### config.mk
export PLATFORM = asap7
export DESIGN_NAME = sync_fifo_param
export DESIGN_NICKNAME = d
export VERILOG_FILES = /design/src/rtl/sync_fifo_pkg.sv /design/src/rtl/sync_fifo_param_mem.sv /design/src/rtl/sync_fifo_param.sv
export SDC_FILE = /design/constraint.sdc
export NUM_CORES = 1
export LEC_CHECK = 0
export ABC_AREA = 1
export BUFFER_PORTS_ARGS = -buffer_cell BUFx2_ASAP7_75t_R
export CAP_MARGIN = 20
export CORE_ASPECT_RATIO = 1.25
export CORE_MARGIN = 2.5
export CORE_UTILIZATION = 45
export CORNER = TC
export DETAILED_ROUTE_END_ITERATION = 8
export PLACE_DENSITY = 0.69
export SKIP_CTS_REPAIR_TIMING = 1
export SYNTH_ARGS = -nofsm -noshare
export SYNTH_HDL_FRONTEND = slang
export SYNTH_SLANG_ARGS = --single-unit
export TNS_END_PERCENT = 20
### constraint.sdc
# times in ps, capacitances in fF
create_clock -name clk -period 285 [get_ports clk]
set_input_delay 57 -clock clk [delete_from_list [all_inputs] [get_ports clk]]
set_output_delay 57 -clock clk [all_outputs]
set_load 3 [all_outputs]
### src/rtl/sync_fifo_pkg.sv
// Shared constants and helpers for the parametrised single-clock FIFO.
package sync_fifo_pkg;

   localparam int FIFO_DATA_W_DEF   = 8;
   localparam int FIFO_DEPTH_DEF    = 8;
   localparam int FIFO_AF_LEVEL_DEF = 6;
   localparam int FIFO_AE_LEVEL_DEF = 2;

   // Occupancy counter width: must hold 0..depth inclusive.
   function automatic int fifo_cnt_w(input int depth);
      return $clog2(depth) + 1;
   endfunction

   // True when depth is a power of two and at least 2.
   function automatic bit fifo_is_pow2(input int depth);
      return (depth >= 2) && ((depth & (depth - 1)) == 0);
   endfunction

endpackage : sync_fifo_pkg

### src/rtl/sync_fifo_param_mem.sv
// DEPTH x DATA_W storage array: one synchronous write port, one asynchronous read port.
module fifo_mem_dp
   import sync_fifo_pkg::*;
#(
   parameter int DATA_W = FIFO_DATA_W_DEF,
   parameter int DEPTH  = FIFO_DEPTH_DEF,
   parameter int ADDR_W = $clog2(DEPTH)
) (
   input  logic              clk,
   input  logic              we,
   input  logic [ADDR_W-1:0] waddr,
   input  logic [DATA_W-1:0] wdata,
   input  logic [ADDR_W-1:0] raddr,
   output logic [DATA_W-1:0] rdata
);

   logic [DATA_W-1:0] mem [DEPTH];

   // Write the addressed entry on an accepted write.
   // NOTE: the array has no reset; its contents are never observable until written.
   always_ff @(posedge clk) begin
      if (we) begin
         mem[waddr] <= wdata;
      end
   end

   assign rdata = mem[raddr];

endmodule : fifo_mem_dp

### src/rtl/sync_fifo_param.sv
// Parametrised single-clock FIFO with occupancy count, programmable almost
// thresholds, overflow/underflow pulses and standard or FWFT read mode.
module sync_fifo_param
   import sync_fifo_pkg::*;
#(
   parameter int DATA_W   = FIFO_DATA_W_DEF,
   parameter int DEPTH    = FIFO_DEPTH_DEF,
   parameter int AF_LEVEL = FIFO_AF_LEVEL_DEF,
   parameter int AE_LEVEL = FIFO_AE_LEVEL_DEF,
   parameter int FWFT     = 0
) (
   input  logic                         clk,
   input  logic                         reset,
   input  logic                         write_e,
   input  logic                         read_e,
   input  logic [DATA_W-1:0]            data_in,
   output logic [DATA_W-1:0]            data_out,
   output logic                         full,
   output logic                         empty,
   output logic                         almost_full,
   output logic                         almost_empty,
   output logic [fifo_cnt_w(DEPTH)-1:0] count,
   output logic                         overflow,
   output logic                         underflow
);

   localparam int PTR_W = $clog2(DEPTH);
   localparam int CNT_W = fifo_cnt_w(DEPTH);

   localparam logic [CNT_W-1:0] DEPTH_C = CNT_W'(DEPTH);
   localparam logic [CNT_W-1:0] AF_C    = CNT_W'(AF_LEVEL);
   localparam logic [CNT_W-1:0] AE_C    = CNT_W'(AE_LEVEL);

   // Elaboration-time parameter legality.
   if (!fifo_is_pow2(DEPTH)) begin : g_bad_depth
      $error("sync_fifo_param: DEPTH must be a power of two >= 2");
   end
   if (AF_LEVEL < 1 || AF_LEVEL > DEPTH) begin : g_bad_af
      $error("sync_fifo_param: AF_LEVEL must be in 1..DEPTH");
   end
   if (AE_LEVEL < 0 || AE_LEVEL > DEPTH - 1) begin : g_bad_ae
      $error("sync_fifo_param: AE_LEVEL must be in 0..DEPTH-1");
   end
   if (DATA_W < 1) begin : g_bad_w
      $error("sync_fifo_param: DATA_W must be >= 1");
   end
   if (FWFT != 0 && FWFT != 1) begin : g_bad_fwft
      $error("sync_fifo_param: FWFT must be 0 or 1");
   end

   logic [PTR_W-1:0]  wr_ptr_d, wr_ptr_q;
   logic [PTR_W-1:0]  rd_ptr_d, rd_ptr_q;
   logic [CNT_W-1:0]  count_d, count_q;
   logic              overflow_d, overflow_q;
   logic              underflow_d, underflow_q;
   logic              rd_ok, wr_ok;
   logic [DATA_W-1:0] mem_rdata;

   // Status flags decode only from the registered count, so no request
   // input ever reaches an output combinationally.
   assign empty        = (count_q == '0);
   assign full         = (count_q == DEPTH_C);
   assign almost_full  = (count_q >= AF_C);
   assign almost_empty = (count_q <= AE_C);
   assign count        = count_q;
   assign overflow     = overflow_q;
   assign underflow    = underflow_q;

   // A write into a full FIFO is accepted only when a read frees a slot in the same cycle.
   assign rd_ok = read_e & ~empty;
   assign wr_ok = write_e & (~full | rd_ok);

   // Next-state for pointers, occupancy and error pulses.
   // NOTE: every signal gets a default first so no path leaves it unassigned (no latch).
   always_comb begin
      wr_ptr_d    = wr_ptr_q;
      rd_ptr_d    = rd_ptr_q;
      count_d     = count_q;
      overflow_d  = write_e & ~wr_ok;
      underflow_d = read_e & ~rd_ok;
      if (wr_ok) begin
         wr_ptr_d = wr_ptr_q + PTR_W'(1);
      end
      if (rd_ok) begin
         rd_ptr_d = rd_ptr_q + PTR_W'(1);
      end
      if (wr_ok && !rd_ok) begin
         count_d = count_q + CNT_W'(1);
      end else if (rd_ok && !wr_ok) begin
         count_d = count_q - CNT_W'(1);
      end
   end

   // State registers with asynchronous reset.
   // NOTE: non-blocking assignments so every flop samples pre-edge values.
   always_ff @(posedge clk or posedge reset) begin
      if (reset) begin
         wr_ptr_q    <= '0;
         rd_ptr_q    <= '0;
         count_q     <= '0;
         overflow_q  <= 1'b0;
         underflow_q <= 1'b0;
      end else begin
         wr_ptr_q    <= wr_ptr_d;
         rd_ptr_q    <= rd_ptr_d;
         count_q     <= count_d;
         overflow_q  <= overflow_d;
         underflow_q <= underflow_d;
      end
   end

   fifo_mem_dp #(
      .DATA_W (DATA_W),
      .DEPTH  (DEPTH),
      .ADDR_W (PTR_W)
   ) u_mem (
      .clk   (clk),
      .we    (wr_ok),
      .waddr (wr_ptr_q),
      .wdata (data_in),
      .raddr (rd_ptr_q),
      .rdata (mem_rdata)
   );

   if (FWFT == 0) begin : g_std
      logic [DATA_W-1:0] dout_d, dout_q;

      // Load the output register on an accepted read, otherwise hold.
      always_comb begin
         dout_d = dout_q;
         if (rd_ok) begin
            dout_d = mem_rdata;
         end
      end

      // Registered read data, cleared by reset.
      always_ff @(posedge clk or posedge reset) begin
         if (reset) begin
            dout_q <= '0;
         end else begin
            dout_q <= dout_d;
         end
      end

      assign data_out = dout_q;
   end else begin : g_fwft
      // Head word shown directly; zero while empty so stale memory never leaks.
      assign data_out = empty ? '0 : mem_rdata;
   end

endmodule : sync_fifo_param

==> results of run 1 <==
flip-flops by register name (all words and copies together) (netlist names):
register and count:
overflow 1, count 4, u_mem.mem 64, underflow 1, rd_ptr_q 3, wr_ptr_q 3, data_out 8
per-stage QoR:
step | power (W) | TNS (ps) | setup slack (ps) | instances | hold slack (ps)
floorplan | 0.00173 | -408 | -31.8 | 583 | 60.0
global placement | 0.00190 | -0.289 | -0.289 | 710 | 61.5
detailed placement | 0.00191 | -0.116 | -0.116 | 710 | 62.0
CTS | 0.00212 | -66.2 | -24.6 | 726 | 11.9
global route | 0.00229 | -487 | -22.4 | 747 | 11.8
finish | 0.00220 | -84.9 | -10.4 | 747 | 13.0
power groups by stage:
stage | clock network [W] | logic (W) | registers (W)
2_1_floorplan | 0 | 0.00100 | 0.000728
3_3_place_gp | 0 | 0.00115 | 0.000742
3_5_place_dp | 0 | 0.00117 | 0.000744
4_1_cts | 0.000221 | 0.00117 | 0.000729
5_1_grt | 0.000232 | 0.00132 | 0.000736
6_report | 0.000220 | 0.00126 | 0.000725
per-layer routing:
metal  routed length, um  vias to the layer above  global-route usage, %
M6                     0                        0                      0
M7                     0                        -                      0
M5                    23                        0                   1.41
M3                   666                      186                   10.2
M1                     -                     1926                      -
M4                    97                       18                   1.21
M2                   554                     2641                   11.9
cells by family (layout without fill, tap and decap cells):
logic type	count (synthesis)	after routing
other	1	20
AND/OR/NAND/NOR	180	181
flip-flops	84	84
AO/OA/AOI/OAI	155	155
adder cells (fa/ha/maj)	1	1
buffers and inverters	136	199
XOR/XNOR	7	7
area by class of cell:
cell class | count | area, um^2
fill | 754 | 67.9
multi-input combinational | 344 | 34.1
sequential | 84 | 26.2
timing repair buffer | 85 | 9.03
inverter | 98 | 4.40
tap | 100 | 2.92
clock buffer | 16 | 1.74
tie | 20 | 0.875
worst max path at each step:
| stage | from | to | slack, ps |
|---|---|---|---|
| CTS | count[2] | almost_full | -25 |
| finish | count[3] | count[2] | -10 |
| global placement | count[2] | count[2] | -0.3 |
| floorplan | count[0] | count[2] | -32 |
| global route | count[3] | count[2] | -22 |
| detailed placement | count[3] | count[2] | -0.1 |
critical path, stage by stage, from the launching register on:
cell	delay, ps
DFFASRHQNx1	65
BUFx3	26
INVx3	10
NAND2x2	10
NOR2x2	12
AOI21x1	17
BUFx6f	24
NAND2x2	13
FAx1	31
BUFx3	30
AOI21x1	13
OAI21x1	12
NAND2x1	12
cell usage in the layout (no fill, tap or decap), types with 11 or more instances in the layout:
| cell | instances |
|---|---|
| INVx1 | 94 |
| NAND2x1 | 81 |
| OAI21x1 | 78 |
| OR3x1 | 65 |
| AO21x1 | 65 |
| DFFHQNx1 | 64 |
| BUFx3 | 36 |
| BUFx2 | 29 |
| DFFASRHQNx1 | 20 |
| TIEHIx1 | 20 |
| BUFx6f | 18 |
| AOI21x1 | 11 |
synthesized netlist by cell type:
| cell | count |
|---|---|
| AND3x1 | 10 |
| NAND3x1 | 3 |
| BUFx6f | 3 |
| OA21x2 | 1 |
| INVx1 | 96 |
| AND2x2 | 2 |
| INVx4 | 1 |
| NOR2x2 | 3 |
| DFFASRHQNx1 | 20 |
| AOI21x1 | 11 |
| BUFx3 | 5 |
| BUFx2 | 27 |
| NAND2x1 | 82 |
| FAx1 | 1 |
| AO21x1 | 65 |
| DFFHQNx1 | 64 |
| NAND2x2 | 5 |
| TIEHIx1 | 1 |
| INVx3 | 1 |
| NOR2x1 | 10 |
| OAI21x1 | 78 |
| XOR2x2 | 6 |
| OR3x1 | 65 |
| BUFx4f | 3 |
| XNOR2x2 | 1 |
==> impl_metrics.ini, run 1 <==
[placement]
gp_congestion = 0.525
dp_hpwl_um = 865
port_buffers = 29
postPlaceCellArea_um2 = 74.3

[drt]
drc = 0
viasPerCell = 6.39
vias = 4771
ant_nets = 0
dr.pass1.iters = 4
first_iter_violations = 82
wl_mm = 1.34
wl_per_cell_um = 1.80

[layout]
areaGrowthSynthToFinish_pct = 17.1
post-route-util_pct = 53.9
antenna_cells = 0
drive_above_1_share_pct = 19.3
final_net_count = 655
fin_area_um2 = 79.3

[timing]
hold_viol = 0
fmax_mhz = 3390
setup_viol = 15
worst_clock_skew_ps = 4.41
finalCritPeriodShare_pct = 104
rsz0062_at_grt = yes
worst_slack_ps = -10.4
post-route-min-period_ps = 295
slew_viol_final = 0
maxSlewHeadroom_pct = 42.8
worst_slew_pin_slew_ps = 183

[pwr]
ir_worst_vdd_mv = 12.5
power_density_nw_per_um2 = 27800
power_frac_comb_pct = 57.1
power_frac_seq_pct = 32.9
power.switching_w = 0.000928
p_int_w = 0.00128
power.share.switching_pct = 42.1
cellLeakagePower_nw = 60.6
clkPwrFrac_pct = 10.0

[floorplan]
initial_core_util_pct = 46.0
die_w_um = 16.0
die_h_um = 18.7
ios = 30
core_um2 = 147
die_area_um2 = 299
placementRows = 50

[synthesis]
synth_top_area_share_pct = 27.5
synth_area_um2 = 67.8
yosysUniqueCellTypes = 25
synthXorXnorAreaFrac_pct = 1.66
yosysSeqAreaShare_pct = 38.7
synth_compound_area_share_pct = 23.9
synth_comb_area_leader = simple AND/OR/NAND/NOR gates
syn_inst = 564
synth_top_area_cell = DFFHQNx1
yosys.area_share.simple_pct = 24.2
avgSynthCellArea_um2 = 0.120
synth-seq-cells = 84
synth_adder_area_share_pct = 0.301
synth_area_leaders = DFFHQNx1 (28%), OAI21x1 (13%), DFFASRHQNx1 (11%), NAND2x1 (11%), AO21x1 (8.4%)
ys_warn_count = 1

[global_route]
grt.overflow.total = 0
grt_max_degree = 34
gr-usage-all-layers_pct = 5.12
grt_pass1_vias = 4227
grt_pass1_wl_mm = 2.06

[setup_path]
cp-end-kind = register
worstSetupStartpointType = register
reg2reg_depth = 12
ff2ff_setup_slack_ps = -10
arrival_ps = 342
reg2reg_from = count[3]
cp_max_fo = 3
critPathKind = reg2reg
r2r-end = count[2]
required_ps = 332

[clock_network]
cts_num_sinks = 84
ctsHtreeMaxLevel = 3
clockBufferDepth = 2
clk_latency_ps = 64
cts-root-buf = BUFx4
numCtsBuffers = 9
tritoncts = built
clk_pin_slew_ps = 25

[hold_path]
hp-start = write_e
holdPathEnd = overflow
hold_class = in2reg
holdPathStages = 2

[job]
maxCapViolCount = 0

[outcome]
violations = setup timing
status = finished, violations left
Note: power is estimated with default switching activity, not from simulation.
==> run 2: changes to the inputs <==
Settings changed: CORE_UTILIZATION 45 to 39, PLACE_DENSITY 0.69 to 0.62.
==> impl_metrics.ini, run 2 (same netlist as run 1, synthesis figures left out) <==
[clock_network]
clk_pin_slew_ps = 25
tritoncts = built
numCtsBuffers = 9
cts_num_sinks = 84
ctsHtreeMaxLevel = 3
clockBufferDepth = 2
cts-root-buf = BUFx4
clk_latency_ps = 66

[timing]
worst_clock_skew_ps = 5.57
slew_viol_final = 0
worst_slew_pin_slew_ps = 180
setup_viol = 69
maxSlewHeadroom_pct = 43.6
worst_slack_ps = -16.4
fmax_mhz = 3320
post-route-min-period_ps = 301
tns_ps = -576
rsz0062_at_grt = yes
hold_viol = 0
finalCritPeriodShare_pct = 106

[layout]
final_net_count = 636
post-route-util_pct = 45.8
fillCellCount = 902
final_cell_mix = INVx1 (93), NAND2x1 (81), OAI21x1 (78), OR3x1 (65), AO21x1 (65)
drive_above_1_share_pct = 17.0
largest_reg_flops = 64
antenna_cells = 0
stdcell_count = 734
regArea_um2 = 26.2
final_common_cell = INVx1
multi_input_area_um2 = 34.0
top_register = u_mem.mem
areaGrowthSynthToFinish_pct = 13.3
fin_area_um2 = 76.8

[pwr]
power.switching_w = 0.000912
power_frac_comb_pct = 56.6
power_density_nw_per_um2 = 27500
clkPwrFrac_pct = 9.3
ir_worst_vdd_mv = 5.44
power_frac_seq_pct = 34.1
p_int_w = 0.00120
cellLeakagePower_nw = 56.1
power.share.switching_pct = 43.1

[setup_path]
path_common_cell = NAND2x2
crit_start = count[2]
cp-end-kind = register
cp_max_fo = 32
cpPeakStageDelay_ps = 74
path_cells = BUFx3 -> NAND2x2 -> NOR2x2 -> AOI21x1 -> BUFx6f -> NAND2x2 -> BUFx12f -> OR3x1 -> NAND2x1
path_depth = 9
cp_num_buf_inv = 3
crit_slowest_cell = DFFASRHQNx1
worstSetupStartpointType = register
reg2reg_from = count[2]
reg2reg_depth = 9
arrival_ps = 355
required_ps = 338
critPathTopFamily = simple AND/OR/NAND/NOR gates
critPathKind = reg2reg

[outcome]
status = finished, violations left
violations = setup timing

[drt]
drc = 0
viasPerCell = 6.23
wl_per_cell_um = 1.81
wl_m4_um = 75
dr_wl_m3_um = 687
highest_layer = M5
first_iter_violations = 67
wl_m2_um = 535
wl_mm = 1.33
dr.pass1.iters = 4
ant_nets = 0
vias = 4575

[placement]
dp.cells = 715
dp_hpwl_um = 895
postPlaceCellArea_um2 = 74.4
port_buffers = 29
gp_congestion = 0.522

[global_route]
grt_pass1_wl_mm = 2.14
grt_max_degree = 41
gr-usage-all-layers_pct = 4.97
grt_pass1_vias = 4300
grt.overflow.total = 0

[hold_path]
holdPathStages = 3
hold_class = in2reg
hp-start = read_e

[floorplan]
placementRows = 53
die_w_um = 16.8
initial_core_util_pct = 40.4
die_area_um2 = 331
core_um2 = 168
die_h_um = 19.7
ios = 30

[job]
maxCapViolCount = 0
==> run 2: cell types whose count changed in the layout (fill, tap and decap cells not counted), moves of 2 or more <==
cell / delta
INVx3: +2
BUFx6f: -10
BUFx10: -2
BUFx3: -8
==> run 2: final timing paths <==
| check | end | slack, ps |
|---|---|---|
| setup / recovery | u_mem.mem[3][5] | -16 |
| hold / removal | overflow | 26 |
| setup reg to reg | u_mem.mem[3][5] | -16 |
| hold reg to reg | u_mem.mem[4][2] | 62 |
| max in group asynchronous | rd_ptr_q[1] | 219 |
| min in group asynchronous | data_out[7] | 32 |
==> run 2: routing by layer <==
layer,vias to the layer above,global-route usage (%)
M5,0,1.51
M4,25,1.00
M1,1887,-
M6,0,0
M2,2515,11.1
M7,-,0
M3,148,10.4
==> run 2: stage by stage <==
step / hold slack [ps] / total power (W) / setup slack, ps
after floorplan: 60.0 / 0.00173 / -31.8
after global placement: 61.6 / 0.00190 / -0.915
after detailed placement: 62.2 / 0.00191 / -4.46
after CTS: 24.6 / 0.00210 / -24.9
after global routing: 23.1 / 0.00221 / -22.8
final: 25.6 / 0.00211 / -16.4
==> run 2: tightest hold or removal path, delay by kind of cell <==
kind / cells / cell delay, ps
buf+inv: 2 / 29
simple gates: 1 / 21
==> run 2: cell type report <==
type	instances	area share, %
Tie cell	20	1.14
Timing Repair Buffer	67	8.70
Inverter	98	5.79
Tap cell	106	4.03
Clock inverter	2	0.190
Sequential cell	84	34.2
Clock buffer	14	1.73
Multi-Input combinational cell	343	44.3
==> run 2: power by group through the flow <==
stage          clock network (W)  registers [W]  logic, W
2_1_floorplan                  0       0.000728   0.00100
3_3_place_gp                   0       0.000737   0.00116
3_5_place_dp                   0       0.000739   0.00118
4_1_cts                 0.000199       0.000724   0.00118
5_1_grt                 0.000210       0.000732   0.00126
6_report                0.000197       0.000721   0.00120
==> run 3: changes to the inputs <==
Settings changed: CORE_MARGIN 2.5 to not set.
==> impl_metrics.ini, run 3 (same netlist as run 1, synthesis figures left out) <==
[setup_path]
worstSetupStartpointType = register
ff2ff_setup_slack_ps = -14
cp-end-kind = register
reg2reg_depth = 10
arrival_ps = 350
r2r-end = u_mem.mem[6][3]
reg2reg_from = count[2]
critPathKind = reg2reg
required_ps = 336
cp_max_fo = 7

[floorplan]
core_um2 = 171
placementRows = 54
initial_core_util_pct = 39.7
ios = 30
die_area_um2 = 231
die_w_um = 13.8
die_h_um = 16.7

[drt]
viasPerCell = 6.36
dr_wl_m3_um = 718
first_iter_violations = 117
ant_nets = 0
highest_layer = M5
wl_m2_um = 503
vias = 4768
wl_m4_um = 114
dr.pass1.iters = 3
drc = 0
wl_mm = 1.36
wl_per_cell_um = 1.81

[hold_path]
hp-start = read_e
holdPathEnd = overflow
hold_class = in2reg
holdPathStages = 3

[clock_network]
cts_num_sinks = 84
cts-root-buf = BUFx4
clockBufferDepth = 2
numCtsBuffers = 9
tritoncts = built
clk_latency_ps = 65
ctsHtreeMaxLevel = 3
clk_pin_slew_ps = 25

[timing]
worst_slew_pin_slew_ps = 181
whs_ps = 26.4
slew_viol_final = 0
post-route-min-period_ps = 299
rsz0062_at_grt = yes
worst_slack_ps = -14.0
maxSlewHeadroom_pct = 43.3
setup_viol = 49
finalCritPeriodShare_pct = 105
fmax_mhz = 3340
worst_clock_skew_ps = 4.54
hold_viol = 0

[outcome]
status = finished, violations left
violations = setup timing

[layout]
stdcell_count = 750
largest_reg_flops = 64
final_common_cell = INVx1
drive_above_1_share_pct = 18.8
final_cell_mix = INVx1 (93), NAND2x1 (81), OAI21x1 (78), OR3x1 (65), AO21x1 (65)
fillCellCount = 877
final_net_count = 650
antenna_cells = 0
areaGrowthSynthToFinish_pct = 16.3
fin_area_um2 = 78.8
top_register = u_mem.mem

[global_route]
grt_pass1_vias = 4349
grt.overflow.total = 0
grt_pass1_wl_mm = 2.07
gr-usage-all-layers_pct = 6.88
grt_max_degree = 41

[placement]
postPlaceCellArea_um2 = 74.3
gp_congestion = 0.525
dp.cells = 715
port_buffers = 29
dp_hpwl_um = 860

[pwr]
p_int_w = 0.00124
power.share.switching_pct = 43.1
power_frac_seq_pct = 33.3
power_density_nw_per_um2 = 27500
ir_worst_vdd_mv = 7.33
clkPwrFrac_pct = 9.2
power_frac_comb_pct = 57.5
cellLeakagePower_nw = 59.6
power.switching_w = 0.000935

[job]
maxCapViolCount = 0
## run 3: changes by cell type in the layout (fill, tap and decap cells not counted), sizes merged
cell	delta
BUF	+12
INV	+2
## run 3: layout make-up
type | count | area (um^2) | area share (%)
Clock inverter | 4 | 0.321 | 0.407
Clock buffer | 12 | 1.18 | 1.50
Inverter | 98 | 4.40 | 5.59
Sequential cell | 84 | 26.2 | 33.3
Tap cell | 108 | 3.15 | 3.99
Multi-Input combinational cell | 343 | 34.0 | 43.1
Tie cell | 20 | 0.875 | 1.11
Timing Repair Buffer | 81 | 8.68 | 11.0
## run 3: routing by layer
metal	track usage (%)	up-vias
M1	-	1915
M2	14.9	2615
M3	15.0	218
M4	1.36	20
M5	1.90	0
M6	0	0
M7	0	-
## run 3: worst max path at each step
stage	cells after the start	startpoint	end	slack (ps)
2_1_floorplan	9	count[0]	count[2]	-32
3_3_place_gp	8	count[2]	u_mem.mem[5][1]	-9
3_5_place_dp	8	count[2]	u_mem.mem[7][7]	-10
4_1_cts	4	count[2]	almost_full	-29
5_1_grt	10	count[2]	u_mem.mem[6][3]	-21
6_report	10	count[2]	u_mem.mem[6][3]	-14
## run 3: worst max-delay path, cell delays in order, from the launching register on
cell,delay (ps)
DFFASRHQNx1,72
BUFx3,31
NAND2x2,13
NOR2x2,14
AOI21x1,22
BUFx6f,25
NAND2x2,16
BUFx6f,25
BUFx12f,19
OR3x1,30
NAND2x1,14
## run 3: through the flow
| step | total power, W | TNS, ps | setup slack [ps] | utilization [%] |
|---|---|---|---|---|
| after floorplan | 0.00173 | -408 | -31.8 | - |
| after global placement | 0.00190 | -317 | -8.62 | 43.5 |
| after detailed placement | 0.00191 | -367 | -10.2 | 43.5 |
| after CTS | 0.00210 | -462 | -28.6 | 44.4 |
| after global routing | 0.00226 | -687 | -20.5 | 46.1 |
| final | 0.00217 | -345 | -14.0 | 46.1 |
## run 3: power groups by stage
| stage | Clock [W] | Combinational (W) | Sequential [W] |
|---|---|---|---|
| 6_report | 0.000200 | 0.00125 | 0.000722 |
| 5_1_grt | 0.000213 | 0.00131 | 0.000732 |
| 4_1_cts | 0.000202 | 0.00117 | 0.000724 |
| 3_5_place_dp | 0 | 0.00117 | 0.000740 |
| 3_3_place_gp | 0 | 0.00116 | 0.000739 |
| 2_1_floorplan | 0 | 0.00100 | 0.000728 |
